### config.mk
export PLATFORM = asap7
export DESIGN_NAME = gate_selftest
export DESIGN_NICKNAME = d
export VERILOG_FILES = /design/src/rtl/gate_selftest_pkg.sv /design/src/rtl/gate_selftest_expect.sv /design/src/rtl/gate_selftest.sv
export SDC_FILE = /design/constraint.sdc
export NUM_CORES = 1
export LEC_CHECK = 0
export BUFFER_PORTS_ARGS = -buffer_cell BUFx2_ASAP7_75t_R
export CORE_UTILIZATION = 56
export CORNER = BC
export CTS_CLUSTER_SIZE = 8
export DETAILED_ROUTE_END_ITERATION = 16
export PLACE_DENSITY = 0.88
export SYNTH_ARGS = -nofsm -noshare
export SYNTH_HDL_FRONTEND = slang
export SYNTH_SLANG_ARGS = --single-unit
### constraint.sdc
# times in ps, capacitances in fF
create_clock -name clk_in -period 240 [get_ports clk_in]
set_input_delay 48 -clock clk_in [delete_from_list [all_inputs] [get_ports clk_in]]
set_output_delay 48 -clock clk_in [all_outputs]
set_load 5 [all_outputs]
### src/rtl/gate_selftest_pkg.sv
// Shared constants for the gate self-test block: FSM encoding, gate_in bit positions
// and the legal SETTLE_CYCLES range.
package gate_selftest_pkg;

    localparam logic [1:0] ST_IDLE   = 2'd0;
    localparam logic [1:0] ST_DRIVE  = 2'd1;
    localparam logic [1:0] ST_SAMPLE = 2'd2;
    localparam logic [1:0] ST_DONE   = 2'd3;

    typedef enum logic [1:0] {
        IDLE   = ST_IDLE,
        DRIVE  = ST_DRIVE,
        SAMPLE = ST_SAMPLE,
        DONE   = ST_DONE
    } state_e;

    localparam int GATE_W    = 7;
    localparam int GATE_AND  = 0;
    localparam int GATE_OR   = 1;
    localparam int GATE_NOT  = 2;
    localparam int GATE_NAND = 3;
    localparam int GATE_NOR  = 4;
    localparam int GATE_XOR  = 5;
    localparam int GATE_XNOR = 6;

    localparam int SETTLE_MIN = 1;
    localparam int SETTLE_MAX = 15;

endpackage

### src/rtl/gate_selftest_expect.sv
// gate_expect: golden response of the seven-gate stage for one operand pair.
module gate_expect
    import gate_selftest_pkg::*;
(
    input  logic              a_i,
    input  logic              b_i,
    output logic [GATE_W-1:0] exp_o
);

    always_comb begin
        exp_o            = '0;
        exp_o[GATE_AND]  = a_i & b_i;
        exp_o[GATE_OR]   = a_i | b_i;
        exp_o[GATE_NOT]  = ~a_i;
        exp_o[GATE_NAND] = ~(a_i & b_i);
        exp_o[GATE_NOR]  = ~(a_i | b_i);
        exp_o[GATE_XOR]  = a_i ^ b_i;
        exp_o[GATE_XNOR] = ~(a_i ^ b_i);
    end

endmodule

### src/rtl/gate_selftest.sv
// Walks operands 00..11 through an external gate stage and counts failing vectors.
// Optional first-failure log enabled by defining GATE_SELFTEST_FAILLOG_EN.
module gate_selftest
    import gate_selftest_pkg::*;
#(
    parameter int SETTLE_CYCLES = 2
) (
    input  logic              clk_in,
    input  logic              rst_in,
    input  logic              start_in,
    input  logic [GATE_W-1:0] gate_in,
    output logic              a_out,
    output logic              b_out,
    output logic              busy_out,
    output logic              done_out,
    output logic              pass_out,
    output logic [2:0]        err_cnt_out
`ifdef GATE_SELFTEST_FAILLOG_EN
    ,
    output logic [1:0]        fail_vec_out,
    output logic [GATE_W-1:0] fail_mask_out
`endif
);

    if (SETTLE_CYCLES < SETTLE_MIN || SETTLE_CYCLES > SETTLE_MAX) begin : g_bad_settle
        $error("gate_selftest: SETTLE_CYCLES out of range 1..15");
    end

    localparam logic [3:0] SETTLE_LAST = 4'(SETTLE_CYCLES - 1);

    state_e            state_q, state_d;
    logic [1:0]        idx_q, idx_d;
    logic [3:0]        cnt_q, cnt_d;
    logic [2:0]        err_q, err_d;
    logic              pass_q, pass_d;
    logic [2:0]        res_err_q, res_err_d;
    logic [GATE_W-1:0] exp_gate;
    logic [GATE_W-1:0] mismatch;
    logic              vec_fail;
    logic              busy;

    gate_expect u_expect (
        .a_i   (idx_q[1]),
        .b_i   (idx_q[0]),
        .exp_o (exp_gate)
    );

    assign mismatch = gate_in ^ exp_gate;
    assign vec_fail = |mismatch;
    assign busy     = (state_q == DRIVE) || (state_q == SAMPLE);

    always_comb begin
        state_d   = state_q;
        idx_d     = idx_q;
        cnt_d     = cnt_q;
        err_d     = err_q;
        pass_d    = pass_q;
        res_err_d = res_err_q;
        case (state_q)
            IDLE: begin
                if (start_in) begin
                    state_d = DRIVE;
                    idx_d   = 2'd0;
                    cnt_d   = 4'd0;
                    err_d   = 3'd0;
                end
            end
            DRIVE: begin
                if (cnt_q == SETTLE_LAST) begin
                    state_d = SAMPLE;
                    cnt_d   = 4'd0;
                end else begin
                    cnt_d = cnt_q + 4'd1;
                end
            end
            SAMPLE: begin
                err_d = err_q + {2'b00, vec_fail};
                if (idx_q == 2'd3) begin
                    // Results land together with the DONE pulse, including this last vector.
                    state_d   = DONE;
                    pass_d    = (err_q == 3'd0) && !vec_fail;
                    res_err_d = err_q + {2'b00, vec_fail};
                end else begin
                    state_d = DRIVE;
                    idx_d   = idx_q + 2'd1;
                end
            end
            DONE: begin
                state_d = IDLE;
            end
        endcase
    end

    always_ff @(posedge clk_in) begin
        if (rst_in) begin
            state_q   <= IDLE;
            idx_q     <= 2'd0;
            cnt_q     <= 4'd0;
            err_q     <= 3'd0;
            pass_q    <= 1'b0;
            res_err_q <= 3'd0;
        end else begin
            state_q   <= state_d;
            idx_q     <= idx_d;
            cnt_q     <= cnt_d;
            err_q     <= err_d;
            pass_q    <= pass_d;
            res_err_q <= res_err_d;
        end
    end

    assign a_out       = busy & idx_q[1];
    assign b_out       = busy & idx_q[0];
    assign busy_out    = busy;
    assign done_out    = (state_q == DONE);
    assign pass_out    = pass_q;
    assign err_cnt_out = res_err_q;

`ifdef GATE_SELFTEST_FAILLOG_EN
    logic [1:0]        fvec_q, fvec_d;
    logic [GATE_W-1:0] fmask_q, fmask_d;

    // A failing vector always has a non-zero mask, so an empty mask means "nothing logged yet".
    always_comb begin
        fvec_d  = fvec_q;
        fmask_d = fmask_q;
        if (state_q == IDLE && start_in) begin
            fvec_d  = 2'd0;
            fmask_d = '0;
        end else if (state_q == SAMPLE && vec_fail && fmask_q == '0) begin
            fvec_d  = idx_q;
            fmask_d = mismatch;
        end
    end

    always_ff @(posedge clk_in) begin
        if (rst_in) begin
            fvec_q  <= 2'd0;
            fmask_q <= '0;
        end else begin
            fvec_q  <= fvec_d;
            fmask_q <= fmask_d;
        end
    end

    assign fail_vec_out  = fvec_q;
    assign fail_mask_out = fmask_q;
`endif

endmodule

==> results.yml <==
run_status:
  status: "complete, no violations"
critical_path:
  critPathCaptureType: "primary output"
  arrival_ps: 185
  critPathLaunchType: "flop"
  worstSetupPathType: "flop to primary output"
  crit_fanout: 10
  required_ps: 192
synthesis:
  synth_comb_area_leader: "simple AND/OR/NAND/NOR gates"
  synth_compound_area_frac: 0.212
  yosys_warnings: 1
  synth-adder-area-share: 0
  syn-num-nets: 141
  ys_seq_area_frac: 0.292
  synthTopCellsByArea: "DFFHQNx1, NOR2x1, OR3x1, INVx1, OA21x2"
  ys_ff_latch: 15
  synth_xor_area_frac: 0.0350
  ys_types: 27
  synth_top_area_cell: "DFFHQNx1"
  netlist_instances: 131
  synth_top_area_frac: 0.292
  syn_area_sq_um: 15.0
  synth-simple-area-share: 0.353
  avgSynthCellArea_sq_um: 0.115
sta:
  slew_viol_final: 0
  worst_pin_slew_ps: 61.8
  final_hold_viol_count: 0
  relSlewSlack: 0.807
  fmax_mhz: 4300
  fin_skew_ps: 2.99
  setup_violations: 0
  period_needed_ps: 233
  post-route-period-util: 0.970
  rsz0062_at_grt: "no"
  fin_setup_tns_ps: 0
pwr:
  ir_worst_vdd_v: 0.00637
  power_leakage_nw: 10.9
  p_per_area_mw_per_mm2: 13200
global_route:
  grt_pass1_vias: 1076
  track_usage: 0.0664
  grt_pass1_wl_um: 438
  grt_max_degree: 17
  grt_overflow: 0
floorplan:
  core_sq_um: 24.9
  floorplan.initialDensity: 0.602
  die_area_sq_um: 51.5
  ioPinCount: 18
  die_h_um: 7.18
  num_rows: 18
  die_w_um: 7.18
drt:
  ant_nets: 0
  routedWlPerCell_um: 1.40
  drc_errors: 0
  vias_per_cell: 6.26
  m3_wirelength_um: 124
  vias: 1146
  first_iter_violations: 39
  wl_um: 257
  wl_m2_um: 98
  dr_wl_m4_um: 24
  drtPass1Iterations: 2
layout:
  fill_cells: 142
  num_antenna_cells: 0
  regArea_sq_um: 4.40
  area_delta_synth_final_pct: 14.8
  nets: 158
  layout-drive-gt1-share: 0.333
  multi_input_area_sq_um: 9.00
  fin_util: 0.691
  final_cell_area_sq_um: 17.2
clock_network:
  clk_transition_reported_paths_ps: 22
  cts_tree: "done"
  cts_root_buf: "BUFx2"
  postCtsSetupRepairBufs: 0
  clockBufferDepth: 2
  cts_sinks: 15
  clk_latency_ps: 33
  cts_made_buffers: 3
  cts_max_level: 1
place:
  dp_hpwl_um: 193
  place_congestion: 0.503
  placed_area_sq_um: 16.7
  numPortBuffers: 17
run:
  cap_violations: 0
hold_path:
  hp-class: "input port to flop"
[kinds of logic (layout without fill, tap and decap cells)]
group	Yosys count	count (layout)
xor+xnor	3	3
simple gates	57	57
compound gates	28	28
flops	15	15
buf+inv	28	44
[cell usage in the layout (no fill, tap or decap)]
cell type,instances
INVx1,20
BUFx2,20
NOR2x1,13
DFFHQNx1,13
OR3x1,12
OA21x2,9
AND3x1,7
AND2x2,6
NAND2x1,5
AO21x1,5
OA211x2,5
OR4x1,5
AND4x1,4
AOI21x1,3
INVx2,2
OAI21x1,2
OR2x2,2
XNOR2x1,2
DFFHQNx2,2
AOI211x1,1
OR5x1,1
AO32x1,1
XOR2x1,1
NAND3x1,1
NOR3x1,1
OA31x2,1
AO221x1,1
BUFx12,1
BUFx3,1
[what timing repair did]
item / 4_1_cts / 5_1_grt
pin swaps: 0 / 1
gates resized for setup: 2 / 1
hold buffers: 0 / 0
endpoints found under the setup margin: 2 / 2
endpoints found under the hold margin: 0 / 0
[metal layers]
layer / vias to the layer above / track usage / share of wire
M1: 473 / - / -
M2: 601 / 0.136 / 0.38
M3: 60 / 0.135 / 0.48
M4: 12 / 0.0232 / 0.093
M5: 0 / 0.0287 / 0.039
M6: 0 / 0 / 0
M7: - / 0 / 0
[cell type report]
class                      count  area share
multi-input combinational     88       0.522
sequential                    15       0.256
timing repair buffer          18      0.0771
tap                           36      0.0610
inverter                      22      0.0576
clock buffer                   4      0.0262
[synth_stat cells (all sizes together)]
cell type / count
OA31: 1
AO32: 1
OR5: 1
AO21: 5
AOI21: 3
OA21: 9
OR4: 5
NAND2: 5
AO221: 1
BUF: 6
OAI21: 2
XNOR2: 2
INV: 22
AND2: 6
DFFHQN: 15
NAND3: 1
NOR3: 1
AND4: 4
OR3: 12
NOR2: 13
AOI211: 1
OA211: 5
XOR2: 1
AND3: 7
OR2: 2
[stage by stage]
| step | total power [mW] | std cells | setup slack (ps) | hold WS, ps |
|---|---|---|---|---|
| after global placement | 0.150 | 179 | 25.5 | 45.4 |
| after detailed placement | 0.151 | 179 | 22.1 | 45.7 |
| after floorplan | 0.144 | 131 | 43.9 | 43.6 |
| after CTS | 0.227 | 183 | 5.53 | 39.1 |
| final | 0.226 | 183 | 7.17 | 40.9 |
| after global routing | 0.231 | 183 | 0.123 | 40.0 |
[state kept, by name (all words and copies together) (netlist names)]
signal	count
err_cnt_out	3
idx_q	2
state_q	2
cnt_q	4
err_q	3
pass_out	1
[worst max-delay path: stages, from the launching register on]
cell and delay, ps:
DFFHQNx2 59, INVx1 20, NAND2x1 19, AND2x2 23, NOR2x1 8, BUFx2 22
[path summary, 6_finish.rpt]
| path | start | end | slack, ps | cells past startpoint |
|---|---|---|---|---|
| hold reg to reg | cnt_q[2] | cnt_q[2] | 46 | 1 |
| setup reg to reg | idx_q[0] | err_q[2] | 22 | 6 |
| hold / removal | rst_in | idx_q[0] | 41 | 2 |
| setup / recovery | state_q[0] | b_out | 7 | 5 |
[where the power goes]
group          internal, mW  switching, mW
combinational        0.0187         0.0240
clock                0.0450         0.0334
sequential           0.0985        0.00694
total                 0.162         0.0643
No activity file was read; power rests on OpenSTA's default activity.
